### config.mk
export PLATFORM = asap7
export DESIGN_NAME = alu_seq
export DESIGN_NICKNAME = d
export VERILOG_FILES = /design/src/rtl/alu_pkg.sv /design/src/rtl/alu_muldiv_iter.sv /design/src/rtl/alu_seq.sv
export SDC_FILE = /design/constraint.sdc
export NUM_CORES = 1
export LEC_CHECK = 0
export ABC_AREA = 1
export ABC_CLOCK_PERIOD_IN_PS = 900
export BUFFER_PORTS_ARGS = -buffer_cell BUFx3_ASAP7_75t_R
export CAP_MARGIN = 20
export CORE_MARGIN = 0.75
export CORE_UTILIZATION = 35
export CORNER = WC
export DETAILED_ROUTE_END_ITERATION = 16
export SYNTH_ARGS = -nofsm -noshare
export SYNTH_HDL_FRONTEND = slang
export SYNTH_SLANG_ARGS = --single-unit
### constraint.sdc
# times in ps, capacitances in fF
create_clock -name clk -period 900 [get_ports clk]
set_input_delay 45 -clock clk [delete_from_list [all_inputs] [get_ports clk]]
set_output_delay 45 -clock clk [all_outputs]
set_load 3 [all_outputs]
### src/rtl/alu_pkg.sv
// rtl/alu_pkg.sv - shared funct codes, FSM encoding and flag indices for alu_seq
package alu_pkg;

    localparam logic [5:0] FN_ADD = 6'b100000;
    localparam logic [5:0] FN_SUB = 6'b100010;
    localparam logic [5:0] FN_AND = 6'b100100;
    localparam logic [5:0] FN_OR  = 6'b100101;
    localparam logic [5:0] FN_NOR = 6'b100111;
    localparam logic [5:0] FN_SLT = 6'b101010;
    localparam logic [5:0] FN_MUL = 6'b011000;
    localparam logic [5:0] FN_DIV = 6'b011010;

    typedef enum logic [1:0] {
        ST_IDLE = 2'd0,
        ST_RUN  = 2'd1,
        ST_FIX  = 2'd2
    } state_t;

    localparam int FL_ABOVE    = 0;
    localparam int FL_EQUALS   = 1;
    localparam int FL_OVERFLOW = 2;
    localparam int FL_DIV_ZERO = 3;
    localparam int FL_ILLEGAL  = 4;
    localparam int NFLAGS      = 5;

endpackage

### src/rtl/alu_muldiv_iter.sv
// rtl/alu_muldiv_iter.sv - unsigned iterative shift-add multiplier / restoring divider
module alu_muldiv_iter #(
    parameter int WIDTH = 32
) (
    input  logic             clk,
    input  logic             rst_n,
    input  logic             load,
    input  logic             step,
    input  logic             div_mode,
    input  logic [WIDTH-1:0] a,
    input  logic [WIDTH-1:0] b,
    output logic             last,
    output logic [WIDTH-1:0] hi,
    output logic [WIDTH-1:0] lo
);

    localparam int CW = $clog2(WIDTH);

    logic [WIDTH-1:0] acc_q;
    logic [WIDTH-1:0] shr_q;
    logic [WIDTH-1:0] b_q;
    logic [CW-1:0]    cnt_q;
    logic             div_q;

    logic [WIDTH:0] sum;
    logic [WIDTH:0] shifted;
    logic [WIDTH:0] diff;

    // acc:shr is the double-width product (MUL) or remainder:quotient (DIV)
    always_comb begin
        sum     = {1'b0, acc_q} + (shr_q[0] ? {1'b0, b_q} : '0);
        shifted = {acc_q, shr_q[WIDTH-1]};
        diff    = shifted - {1'b0, b_q};
    end

    always_ff @(posedge clk or negedge rst_n) begin
        if (!rst_n) begin
            acc_q <= '0;
            shr_q <= '0;
            b_q   <= '0;
            cnt_q <= '0;
            div_q <= 1'b0;
        end else if (load) begin
            acc_q <= '0;
            shr_q <= a;
            b_q   <= b;
            cnt_q <= CW'(WIDTH - 1);
            div_q <= div_mode;
        end else if (step) begin
            if (div_q) begin
                // borrow out of the (WIDTH+1)-bit trial subtract means restore
                if (!diff[WIDTH]) begin
                    acc_q <= diff[WIDTH-1:0];
                    shr_q <= {shr_q[WIDTH-2:0], 1'b1};
                end else begin
                    acc_q <= shifted[WIDTH-1:0];
                    shr_q <= {shr_q[WIDTH-2:0], 1'b0};
                end
            end else begin
                acc_q <= sum[WIDTH:1];
                shr_q <= {sum[0], shr_q[WIDTH-1:1]};
            end
            if (cnt_q != '0) begin
                cnt_q <= cnt_q - CW'(1);
            end
        end
    end

    assign last = (cnt_q == '0);
    assign hi   = acc_q;
    assign lo   = shr_q;

endmodule

### src/rtl/alu_seq.sv
// rtl/alu_seq.sv - multi-cycle MIPS-funct ALU with iterative signed MUL/DIV and status flags
module alu_seq
    import alu_pkg::*;
#(
    parameter int WIDTH = 32
) (
    input  logic             clk,
    input  logic             rst_n,
    input  logic             start,
    input  logic [5:0]       func,
    input  logic [WIDTH-1:0] op1,
    input  logic [WIDTH-1:0] op2,
    output logic             busy,
    output logic             done,
    output logic [WIDTH-1:0] result,
    output logic [WIDTH-1:0] result_hi,
    output logic             above,
    output logic             equals,
    output logic             overflow,
    output logic             div_zero,
    output logic             illegal
);

    localparam logic [WIDTH-1:0] MIN_VAL = {1'b1, {(WIDTH-1){1'b0}}};

    state_t state_q, state_d;

    logic [WIDTH-1:0]  res_q, res_d;
    logic [WIDTH-1:0]  hi_q, hi_d;
    logic [NFLAGS-1:0] flags_q, flags_d;
    logic              done_q;
    logic              out_we;
    logic              eng_load, eng_step, eng_last;
    logic [WIDTH-1:0]  eng_hi, eng_lo;

    logic div_q, neg_q, neg1_q, dovf_q;

    logic [WIDTH-1:0]   sum, dif, abs1, abs2, quot, rem;
    logic [2*WIDTH-1:0] prod_mag, prod_s;
    logic               lt, gt, s1, s2;

    assign s1       = op1[WIDTH-1];
    assign s2       = op2[WIDTH-1];
    assign sum      = op1 + op2;
    assign dif      = op1 - op2;
    assign lt       = $signed(op1) < $signed(op2);
    assign gt       = $signed(op1) > $signed(op2);
    assign abs1     = s1 ? -op1 : op1;
    assign abs2     = s2 ? -op2 : op2;
    assign prod_mag = {eng_hi, eng_lo};
    assign prod_s   = neg_q ? -prod_mag : prod_mag;
    assign quot     = neg_q ? -eng_lo : eng_lo;
    assign rem      = neg1_q ? -eng_hi : eng_hi;

    alu_muldiv_iter #(.WIDTH(WIDTH)) u_iter (
        .clk      (clk),
        .rst_n    (rst_n),
        .load     (eng_load),
        .step     (eng_step),
        .div_mode (func == FN_DIV),
        .a        (abs1),
        .b        (abs2),
        .last     (eng_last),
        .hi       (eng_hi),
        .lo       (eng_lo)
    );

    always_ff @(posedge clk or negedge rst_n) begin
        if (!rst_n) begin
            state_q <= ST_IDLE;
        end else begin
            state_q <= state_d;
        end
    end

    always_comb begin
        state_d  = state_q;
        eng_load = 1'b0;
        eng_step = 1'b0;
        out_we   = 1'b0;
        res_d    = '0;
        hi_d     = '0;
        flags_d  = '0;
        case (state_q)
            ST_IDLE: begin
                if (start) begin
                    out_we = 1'b1;
                    case (func)
                        FN_ADD: begin
                            res_d                = sum;
                            flags_d[FL_OVERFLOW] = (s1 == s2) && (sum[WIDTH-1] != s1);
                        end
                        FN_SUB: begin
                            res_d                = dif;
                            flags_d[FL_OVERFLOW] = (s1 != s2) && (dif[WIDTH-1] != s1);
                            flags_d[FL_ABOVE]    = gt;
                            flags_d[FL_EQUALS]   = (op1 == op2);
                        end
                        FN_AND: res_d = op1 & op2;
                        FN_OR:  res_d = op1 | op2;
                        FN_NOR: res_d = ~(op1 | op2);
                        FN_SLT: begin
                            res_d             = {{(WIDTH-1){1'b0}}, lt};
                            flags_d[FL_ABOVE] = gt;
                        end
                        FN_MUL: begin
                            out_we   = 1'b0;
                            eng_load = 1'b1;
                            state_d  = ST_RUN;
                        end
                        FN_DIV: begin
                            if (op2 == '0) begin
                                hi_d                 = op1;
                                flags_d[FL_DIV_ZERO] = 1'b1;
                            end else begin
                                out_we   = 1'b0;
                                eng_load = 1'b1;
                                state_d  = ST_RUN;
                            end
                        end
                        default: flags_d[FL_ILLEGAL] = 1'b1;
                    endcase
                end
            end
            ST_RUN: begin
                eng_step = 1'b1;
                if (eng_last) begin
                    state_d = ST_FIX;
                end
            end
            ST_FIX: begin
                out_we  = 1'b1;
                state_d = ST_IDLE;
                if (div_q) begin
                    res_d                = quot;
                    hi_d                 = rem;
                    flags_d[FL_OVERFLOW] = dovf_q;
                end else begin
                    res_d                = prod_s[WIDTH-1:0];
                    hi_d                 = prod_s[2*WIDTH-1:WIDTH];
                    flags_d[FL_OVERFLOW] = (prod_s[2*WIDTH-1:WIDTH] != {WIDTH{prod_s[WIDTH-1]}});
                end
            end
            default: state_d = ST_IDLE;
        endcase
    end

    // operation context captured at acceptance so operands may change afterwards
    always_ff @(posedge clk or negedge rst_n) begin
        if (!rst_n) begin
            div_q  <= 1'b0;
            neg_q  <= 1'b0;
            neg1_q <= 1'b0;
            dovf_q <= 1'b0;
        end else if (eng_load) begin
            div_q  <= (func == FN_DIV);
            neg_q  <= s1 ^ s2;
            neg1_q <= s1;
            dovf_q <= (func == FN_DIV) && (op1 == MIN_VAL) && (op2 == '1);
        end
    end

    always_ff @(posedge clk or negedge rst_n) begin
        if (!rst_n) begin
            res_q   <= '0;
            hi_q    <= '0;
            flags_q <= '0;
            done_q  <= 1'b0;
        end else begin
            done_q <= out_we;
            if (out_we) begin
                res_q   <= res_d;
                hi_q    <= hi_d;
                flags_q <= flags_d;
            end
        end
    end

    assign busy      = (state_q != ST_IDLE);
    assign done      = done_q;
    assign result    = res_q;
    assign result_hi = hi_q;
    assign above     = flags_q[FL_ABOVE];
    assign equals    = flags_q[FL_EQUALS];
    assign overflow  = flags_q[FL_OVERFLOW];
    assign div_zero  = flags_q[FL_DIV_ZERO];
    assign illegal   = flags_q[FL_ILLEGAL];

endmodule

==> results of run 1 <==
kinds of logic (layout without fill, tap and decap cells):
logic type,after synthesis,in the layout
buf+inv,652,751
fa+ha+maj,22,22
compound gates,1126,1126
xor+xnor,200,200
flops,177,177
other cells,1,177
simple gates,1443,1443
area by class of cell:
class / count / area, um^2
fillers: 5888 / 684
multi-input cells: 2791 / 287
flip-flops and latches: 177 / 67.1
inverters: 482 / 21.3
repair buffers: 237 / 20.2
well taps: 308 / 8.98
tie cells: 177 / 7.74
clock buffers: 18 / 5.48
clock inverters: 14 / 2.70
flip-flops by register name (all words and copies together) (netlist names):
signal        cells
result           32
result_hi        32
u_iter.b_q       32
u_iter.hi        32
u_iter.lo        32
flags_q           5
u_iter.cnt_q      5
state_q           2
done              1
dovf_q            1
neg1_q            1
neg_q             1
u_iter.div_q      1
per-layer routing:
layer	vias to the layer above	global-route usage [%]	wire, um
M6	0	0	2
M3	2244	26.4	6480
M2	18887	28.6	4580
M4	204	2.93	1480
M1	12155	-	-
M7	-	0	0
M5	2	2.47	337
stage by stage:
step           instances  setup WS (ps)
2_1_floorplan       3797            218
3_3_place_gp        4133            128
3_5_place_dp        4133            117
4_1_cts             4204            106
5_1_grt             4204           77.1
6_report            4204           92.1
Yosys cell counts (50+ instances only):
master and n:
OA21x2 175, BUFx2 164, DFFASRHQNx1 177, XNOR2x2 50, OAI21x1 203, NAND2x1 468, XOR2x2 150, NOR2x1 445
AOI21x1 223, AND2x2 250, AND3x1 106, AO21x1 411, INVx1 479
worst max-delay path by stage:
stage	startpoint	end	slack, ps
after floorplan	u_iter.lo[0]$_DFFE_PN0P_	flags_q[2]$_DFFE_PN0P_	218
after global placement	u_iter.lo[0]$_DFFE_PN0P_	flags_q[2]$_DFFE_PN0P_	128
after detailed placement	u_iter.lo[0]$_DFFE_PN0P_	flags_q[2]$_DFFE_PN0P_	117
after CTS	u_iter.lo[0]$_DFFE_PN0P_	flags_q[2]$_DFFE_PN0P_	106
after global routing	u_iter.lo[0]$_DFFE_PN0P_	flags_q[2]$_DFFE_PN0P_	77
final	u_iter.lo[0]$_DFFE_PN0P_	flags_q[2]$_DFFE_PN0P_	92
power breakdown:
group          internal [mW]  switching, mW
combinational          0.609          0.797
clock                  0.113         0.0935
sequential             0.226          0.111
worst register-to-register path, delay by kind of cell, from the launching register on:
family | cells | stage delay (ps)
and+or+nand+nor | 10 | 373
DFF | 1 | 133
AOI/OAI and AO/OA | 3 | 99
buffers and inverters | 1 | 89
xor gates and xnor gates | 1 | 78
timing repair:
| action | CTS | global route |
|---|---|---|
| hold endpoints to repair | 101 | 0 |
| hold buffers | 39 | 0 |
| setup buffers | 0 | 0 |
==> results_dict.tcl, run 1 <==
set metrics [dict create \
    outcome "completed" \
    rows 123 \
    setup_viol 0 \
    cp_top_family "simple AND/OR/NAND/NOR gates" \
    slowest_delay_ps 133 \
    vias 33492 \
    maxSlewViolCount 0 \
    synth_cell_types 42 \
    crit_required_ps 991 \
    wl_per_cell_um 3.06 \
    dr.pass1.iters 5 \
    track_usage_pct 12.5 \
    synthSimpleGateAreaFrac_pct 34.0 \
    final_cell_area_um2 421 \
    regToRegSetupSlack_ps 92 \
    cts_num_sinks 177 \
    place_area_um2 410 \
    first_global_vias 28654 \
    coreArea_mm2 0.00110 \
    synthAdderAreaFrac_pct 0.838 \
    synth_area_um2 388 \
    ys_warn_count 1 \
    r2r-end "flags_q[2]$_DFFE_PN0P_" \
    clockBufferDepth 2 \
    cts_inserted_buffers 17 \
    grt_start_max_net_pins 71 \
    ff2ff_path_depth 15 \
    dieArea_mm2 0.00121 \
    insertion_delay_ps 131 \
    maxCapViolations 0 \
    rsz0062_at_grt "no" \
    start_util_pct 35.1 \
    crit_path_top_delay_cell "DFFASRHQNx1" \
    nets 3961 \
    layout_commonest_cell "INVx1" \
    max_freq_mhz 1240 \
    ant_nets 0 \
    yosysTopAreaCellShare_pct 17.3 \
    dp_hpwl_um 10500 \
    path_max_fanout 8 \
    start_kind "register" \
    ys_seq_area_share_pct 17.3 \
    htree_num_levels 4 \
    mostFrequentLayoutCells "472 x INVx1, 468 x NAND2x1, 445 x NOR2x1" \
    yosysTopAreaCell "DFFASRHQNx1" \
    wirelength_um 12900 \
    crit_cells 15 \
    crit_type "reg -> reg" \
    die_x_um 34.8 \
    synth_seq_cells 177 \
    drc_errors 0 \
    synth_compound_area_share_pct 30.9 \
    dieHeight_um 34.8 \
    fin_util_pct 38.1 \
    finalCritPeriodShare_pct 89.8 \
    ir_drop_v 0.00376 \
    arrival_ps 899 \
    total_power_mw 1.95 \
    timing.final.crit_period_ps 808 \
    yosys.area_share.xor_xnor_pct 8.27 \
    grt_first_pass_wirelength_um 18200 \
    max-slew-margin-rel_pct 17.7 \
    r2r-start "u_iter.lo[0]$_DFFE_PN0P_" \
    detail_route.vias_per_cell 7.97 \
    cts_root_buf "BUFx8" \
    syn_inst 3621 \
    cp_num_buf_inv 1 \
    synth_top_cells_by_area "DFFASRHQNx1 17%, NAND2x1 11%, NOR2x1 10%" \
    async_reset_ff_share_pct 100 \
    synth_comb_area_leader "simple AND/OR/NAND/NOR gates" \
    finalHoldViolCount 0 \
    drt_iter0_drc 652 \
    gp_congestion 0.658 \
    cts_tree "done" \
    worst_slew_pin_slew_ps 263 \
    clk_pin_slew_worst_paths_ps 22 \
    overflow 0 \
    holdWs_ps 5.11 \
    synth-main-ff-cell "DFFASRHQNx1" \
    port_buffers 143 \
    p_leak_nw 4560 \
    min_path_type "in -> async" \
    areaGrowthSynthToFinish_pct 8.42 \
    ioPinCount 144 \
    clock_skew_ps 15.6 \
    antenna_cells 0 \
    setup_tns_ps 0 \
    endpoint_kind "register" \
    drive_gt1_share_pct 24.9 \
    cp_cell_sequence "NAND2x1 -> NOR2x1 -> NAND2x1 -> NOR2x1 -> AOI21x1 -> XOR2x2 -> INVx1 -> AOI21x1 -> NAND2x1 -> NOR3x1 -> NOR2x1 -> NOR2x1 -> NAND3x1 -> AOI21x1 -> NAND2x1" \
    avgSynthCellArea_um2 0.107 \
    powerDensity_mw_per_mm2 4650 \
]
Power figures use the tool's default switching activity.
==> run 2: changes to the inputs <==
--- a/config.mk
+++ b/config.mk
@@ -6,7 +6,7 @@
 export NUM_CORES = 1
 export LEC_CHECK = 0
 export ABC_AREA = 1
-export ABC_CLOCK_PERIOD_IN_PS = 900
+export ABC_CLOCK_PERIOD_IN_PS = 1030
 export BUFFER_PORTS_ARGS = -buffer_cell BUFx3_ASAP7_75t_R
 export CAP_MARGIN = 20
 export CORE_MARGIN = 0.75
==> constraint.sdc (replaced) <==
# times in ps, capacitances in fF
create_clock -name clk -period 1030 [get_ports clk]
set_input_delay 51.5 -clock clk [delete_from_list [all_inputs] [get_ports clk]]
set_output_delay 51.5 -clock clk [all_outputs]
set_load 3 [all_outputs]
==> results_dict.tcl, run 2 (synthesis gave the netlist of run 1 again) <==
set metrics [dict create \
    wirelength_um 12900 \
    crit_type "reg -> reg" \
    num-fill-cells 5845 \
    max-slew-margin-rel_pct 14.1 \
    drt_iter0_drc 589 \
    ff2ff_path_depth 15 \
    clk_pin_slew_worst_paths_ps 24 \
    port_buffers 143 \
    endpoint_kind "register" \
    maxSlewViolCount 0 \
    mostFrequentLayoutCells "472 x INVx1, 468 x NAND2x1, 445 x NOR2x1" \
    ir_drop_v 0.00281 \
    rsz0062_at_grt "no" \
    clockBufferDepth 2 \
    cts_root_buf "BUFx8" \
    overflow 0 \
    detail_route.vias_per_cell 8.00 \
    postCtsSetupBuffers 0 \
    holdWs_ps 3.70 \
    ant_nets 0 \
    layout_commonest_cell "INVx1" \
    grt_first_pass_wirelength_um 18200 \
    finalHoldViolCount 0 \
    antenna_cells 0 \
    worst_slew_pin_slew_ps 275 \
    insertion_delay_ps 125 \
    dp_hpwl_um 10500 \
    cp_cell_sequence "NAND2x1 -> NOR2x1 -> NAND2x1 -> NOR2x1 -> AOI21x1 -> XOR2x2 -> INVx1 -> AOI21x1 -> NAND2x1 -> NOR3x1 -> NOR2x1 -> NOR2x1 -> NAND3x1 -> AOI21x1 -> NAND2x1" \
    dr.pass1.iters 4 \
    powerDensity_mw_per_mm2 4090 \
    finalCritPeriodShare_pct 80.3 \
    areaGrowthSynthToFinish_pct 7.67 \
    p_leak_nw 4520 \
    wl_per_cell_um 3.10 \
    slowest_delay_ps 143 \
    place_area_um2 408 \
    max_freq_mhz 1210 \
    timing.final.crit_period_ps 827 \
    drc_errors 0 \
    nets 3927 \
    crit_required_ps 1117 \
    cts_inserted_buffers 17 \
    total_power_mw 1.71 \
    gp_congestion 0.662 \
    outcome "completed" \
    clock_skew_ps 12.2 \
    vias 33351 \
    arrival_ps 914 \
    setup_viol 0 \
    start_kind "register" \
    rows 123 \
    final_cell_area_um2 418 \
    place_ws_ps 221 \
    hold_depth 4 \
    path_max_fanout 8 \
    min_path_type "in -> reg" \
    dieArea_mm2 0.00121 \
    setup_tns_ps 0 \
    first_global_vias 28797 \
    cts_num_sinks 177 \
    start_util_pct 35.1 \
    dieHeight_um 34.8 \
    fin_ws_ps 203 \
    die_x_um 34.8 \
    maxCapViolations 0 \
    drive_gt1_share_pct 24.2 \
    coreArea_mm2 0.00110 \
    htree_num_levels 4 \
    ioPinCount 144 \
    crit_path_top_delay_cell "DFFASRHQNx1" \
    track_usage_pct 12.5 \
    cts_tree "done" \
    grt_start_max_net_pins 66 \
]
-- run 2: cell types whose count changed in the layout (fill, tap and decap cells not counted), sizes merged --
cell / delta
BUF: -34
-- run 2: worst max-delay path: cells and delay by family (launching register included) --
family | cells | cell delay, ps
simple gates | 10 | 343
flops | 1 | 143
compound gates | 3 | 111
buf+inv | 1 | 103
xor+xnor | 1 | 83
-- run 2: area by class of cell --
class / count / area (um^2) / share of cell area (%)
Multi-Input combinational cell: 2791 / 287 / 68.7
Sequential cell: 177 / 67.1 / 16.1
Inverter: 482 / 21.3 / 5.10
Timing Repair Buffer: 203 / 17.4 / 4.17
Tap cell: 308 / 8.98 / 2.15
Tie cell: 177 / 7.74 / 1.85
Clock buffer: 18 / 5.38 / 1.29
Clock inverter: 14 / 2.71 / 0.649
-- run 2: path summary, 6_finish.rpt --
check	from	end	slack, ps
setup / recovery	u_iter.lo[4]$_DFFE_PN0P_	flags_q[2]$_DFFE_PN0P_	203
hold / removal	op1[15]	result_hi[15]$_DFFE_PN0P_	4
setup reg to reg	u_iter.lo[4]$_DFFE_PN0P_	flags_q[2]$_DFFE_PN0P_	203
hold reg to reg	flags_q[0]$_DFFE_PN0P_	flags_q[0]$_DFFE_PN0P_	96
max in group asynchronous	rst_n	u_iter.lo[21]$_DFFE_PN0P_	921
min in group asynchronous	rst_n	u_iter.hi[7]$_DFFE_PN0P_	8
-- run 2: power by group --
part / leakage (nW) / switching, mW / internal, mW / total [mW]
Combinational: 3990 / 0.701 / 0.526 / 1.23
Clock: 152 / 0.0839 / 0.0974 / 0.181
Sequential: 375 / 0.0989 / 0.198 / 0.297
-- run 2: repair_timing --
action,in CTS,in global routing
hold buffers,26,1
hold endpoints to repair,88,1
endpoints found under the setup margin,0,0
-- run 2: per-stage QoR --
stage | util, % | cells
floorplan | - | 3797
global placement | 36.9 | 4111
detailed placement | 36.9 | 4111
CTS | 37.8 | 4169
global route | 37.8 | 4170
finish | 37.8 | 4170
-- run 2: routing by layer --
metal | wire length, um | up-vias | track usage, %
M4 | 1520 | 198 | 2.97
M5 | 288 | 4 | 2.17
M6 | 19 | 0 | 0.143
M7 | 0 | - | 0
M2 | 4550 | 18769 | 28.3
M3 | 6560 | 2292 | 26.7
M1 | - | 12088 | -
==> run 3: changes to the inputs <==
--- a/config.mk
+++ b/config.mk
@@ -6,7 +6,7 @@
 export NUM_CORES = 1
 export LEC_CHECK = 0
 export ABC_AREA = 1
-export ABC_CLOCK_PERIOD_IN_PS = 1030
+export ABC_CLOCK_PERIOD_IN_PS = 730
 export BUFFER_PORTS_ARGS = -buffer_cell BUFx3_ASAP7_75t_R
 export CAP_MARGIN = 20
 export CORE_MARGIN = 0.75
==> constraint.sdc (replaced) <==
# times in ps, capacitances in fF
create_clock -name clk -period 730 [get_ports clk]
set_input_delay 36.5 -clock clk [delete_from_list [all_inputs] [get_ports clk]]
set_output_delay 36.5 -clock clk [all_outputs]
set_load 3 [all_outputs]
==> results_dict.tcl, run 3 (synthesis gave the netlist of run 1 again) <==
set metrics [dict create \
    regToRegSetupSlack_ps 23 \
    maxCapViolations 0 \
    clock_skew_ps 15.9 \
    wl_per_cell_um 3.00 \
    setup_tns_ps 0 \
    mostFrequentLayoutCells "472 x INVx1, 468 x NAND2x1, 445 x NOR2x1" \
    place_ws_ps 26.9 \
    cts_num_sinks 177 \
    finalHoldViolCount 0 \
    max-slew-margin-rel_pct 23.5 \
    dp_hpwl_um 10900 \
    htree_num_levels 4 \
    max_freq_mhz 1410 \
    grt_first_pass_wirelength_um 18500 \
    setup_viol 0 \
    total_power_mw 2.50 \
    ioPinCount 144 \
    p_int_mw 1.22 \
    ir_drop_v 0.00248 \
    clockBufferDepth 2 \
    clk_pin_slew_worst_paths_ps 24 \
    cp_cell_sequence "NAND2x1 -> NOR2x1 -> NAND2x1 -> NOR2x1 -> AOI21x1 -> NOR2x1 -> XOR2x2 -> NOR2x1 -> NAND2x1 -> NOR2x1 -> NOR2x1 -> NOR2x1 -> NAND3x1 -> AOI21x1 -> NAND2x1" \
    cts_root_buf "BUFx8" \
    port_buffers 143 \
    pwr-share-comb_pct 74.7 \
    drive_gt1_share_pct 28.1 \
    swShare_pct 50.8 \
    dieHeight_um 34.8 \
    dieArea_mm2 0.00121 \
    final_cells 4379 \
    dr.pass1.iters 4 \
    coreArea_mm2 0.00110 \
    dp.cells 4296 \
    die_x_um 34.8 \
    wl_m3_um 6690 \
    antenna_cells 0 \
    path_max_fanout 6 \
    arrival_ps 795 \
    cp_top_family "simple AND/OR/NAND/NOR gates" \
    nets 4136 \
    cts_tree "done" \
    cp_num_buf_inv 0 \
    track_usage_pct 12.7 \
    wl_m2_um 4640 \
    wirelength_um 13100 \
    rows 123 \
    overflow 0 \
    rsz0062_at_grt "no" \
    ant_nets 0 \
    worst_slew_pin_slew_ps 245 \
    gp_congestion 0.667 \
    pwr-share-seq_pct 14.8 \
    cts_inserted_buffers 17 \
    drt_iter0_drc 642 \
    fin_ws_ps 23.3 \
    areaGrowthSynthToFinish_pct 12.1 \
    start_util_pct 35.1 \
    dr.max_layer_used "M7" \
    vias 34046 \
    p_leak_nw 4800 \
    powerDensity_mw_per_mm2 5740 \
    postCtsSetupBuffers 0 \
    first_global_vias 29415 \
    finalCritPeriodShare_pct 96.8 \
    maxSlewViolCount 0 \
    clkPwrFrac_pct 10.5 \
    wl_m4_um 1510 \
    min_path_type "in -> reg" \
    outcome "completed" \
    num-fill-cells 5816 \
    drc_errors 0 \
    start_kind "register" \
    p_sw_mw 1.27 \
    insertion_delay_ps 130 \
    slowest_delay_ps 125 \
    critical_path.most_common_cell "NOR2x1" \
    crit_required_ps 818 \
    holdWs_ps 3.93 \
    endpoint_kind "register" \
    crit_type "reg -> reg" \
    timing.final.crit_period_ps 707 \
    crit_path_top_delay_cell "DFFASRHQNx1" \
    layout_commonest_cell "INVx1" \
    grt_start_max_net_pins 60 \
    detail_route.vias_per_cell 7.77 \
]
-- run 3: final timing paths --
| check | startpoint | endpoint | depth (start not counted) |
|---|---|---|---|
| min | op1[29] | u_iter.lo[31]$_DFFE_PN0P_ | 4 |
| max reg2reg | u_iter.lo[18]$_DFFE_PN0P_ | flags_q[2]$_DFFE_PN0P_ | 15 |
| max | u_iter.lo[18]$_DFFE_PN0P_ | flags_q[2]$_DFFE_PN0P_ | 15 |
| min reg2reg | result[13]$_DFFE_PN0P_ | result[13]$_DFFE_PN0P_ | 1 |
| min in group asynchronous | rst_n | u_iter.hi[5]$_DFFE_PN0P_ | 4 |
| max in group asynchronous | rst_n | result[10]$_DFFE_PN0P_ | 4 |
-- run 3: stage by stage --
step	instance area (um^2)	util, %
floorplan	396	-
global placement	422	38.2
detailed placement	422	38.2
CTS	435	39.4
global route	435	39.4
finish	435	39.4
-- run 3: routing by layer --
metal,global-route usage [%],vias up
M7,0,-
M6,0,2
M5,2.18,8
M4,3.53,234
M3,27.3,2337
M2,28.4,18960
M1,-,12505
-- run 3: timing repair --
action,CTS,global route
setup endpoints to repair,0,5
hold endpoints to repair,102,1
hold buffers,50,1
-- run 3: power by group through the flow --
| stage | logic (mW) | clock network (mW) | registers [mW] |
|---|---|---|---|
| detailed placement | 1.84 | 0 | 0.371 |
| finish | 1.86 | 0.263 | 0.369 |
| global route | 1.94 | 0.273 | 0.373 |
| global placement | 1.84 | 0 | 0.370 |
| floorplan | 1.57 | 0 | 0.324 |
| CTS | 1.85 | 0.264 | 0.367 |
-- run 3: worst register-to-register path: cells and delay by family (launching register included) --
kind	cells	stage delay [ps]
AO/OA/AOI/OAI	2	98
AND/OR/NAND/NOR	12	382
flip-flops	1	125
XOR/XNOR	1	66
-- run 3: cell type report --
cell class,count,area (um^2),area share (%)
tie,177,7.74,1.78
sequential,177,67.1,15.4
clock inverter,14,3.47,0.797
multi-input combinational,2791,287,66.0
clock buffer,18,5.51,1.27
tap,308,8.98,2.06
inverter,482,21.3,4.90
timing repair buffer,412,33.8,7.77
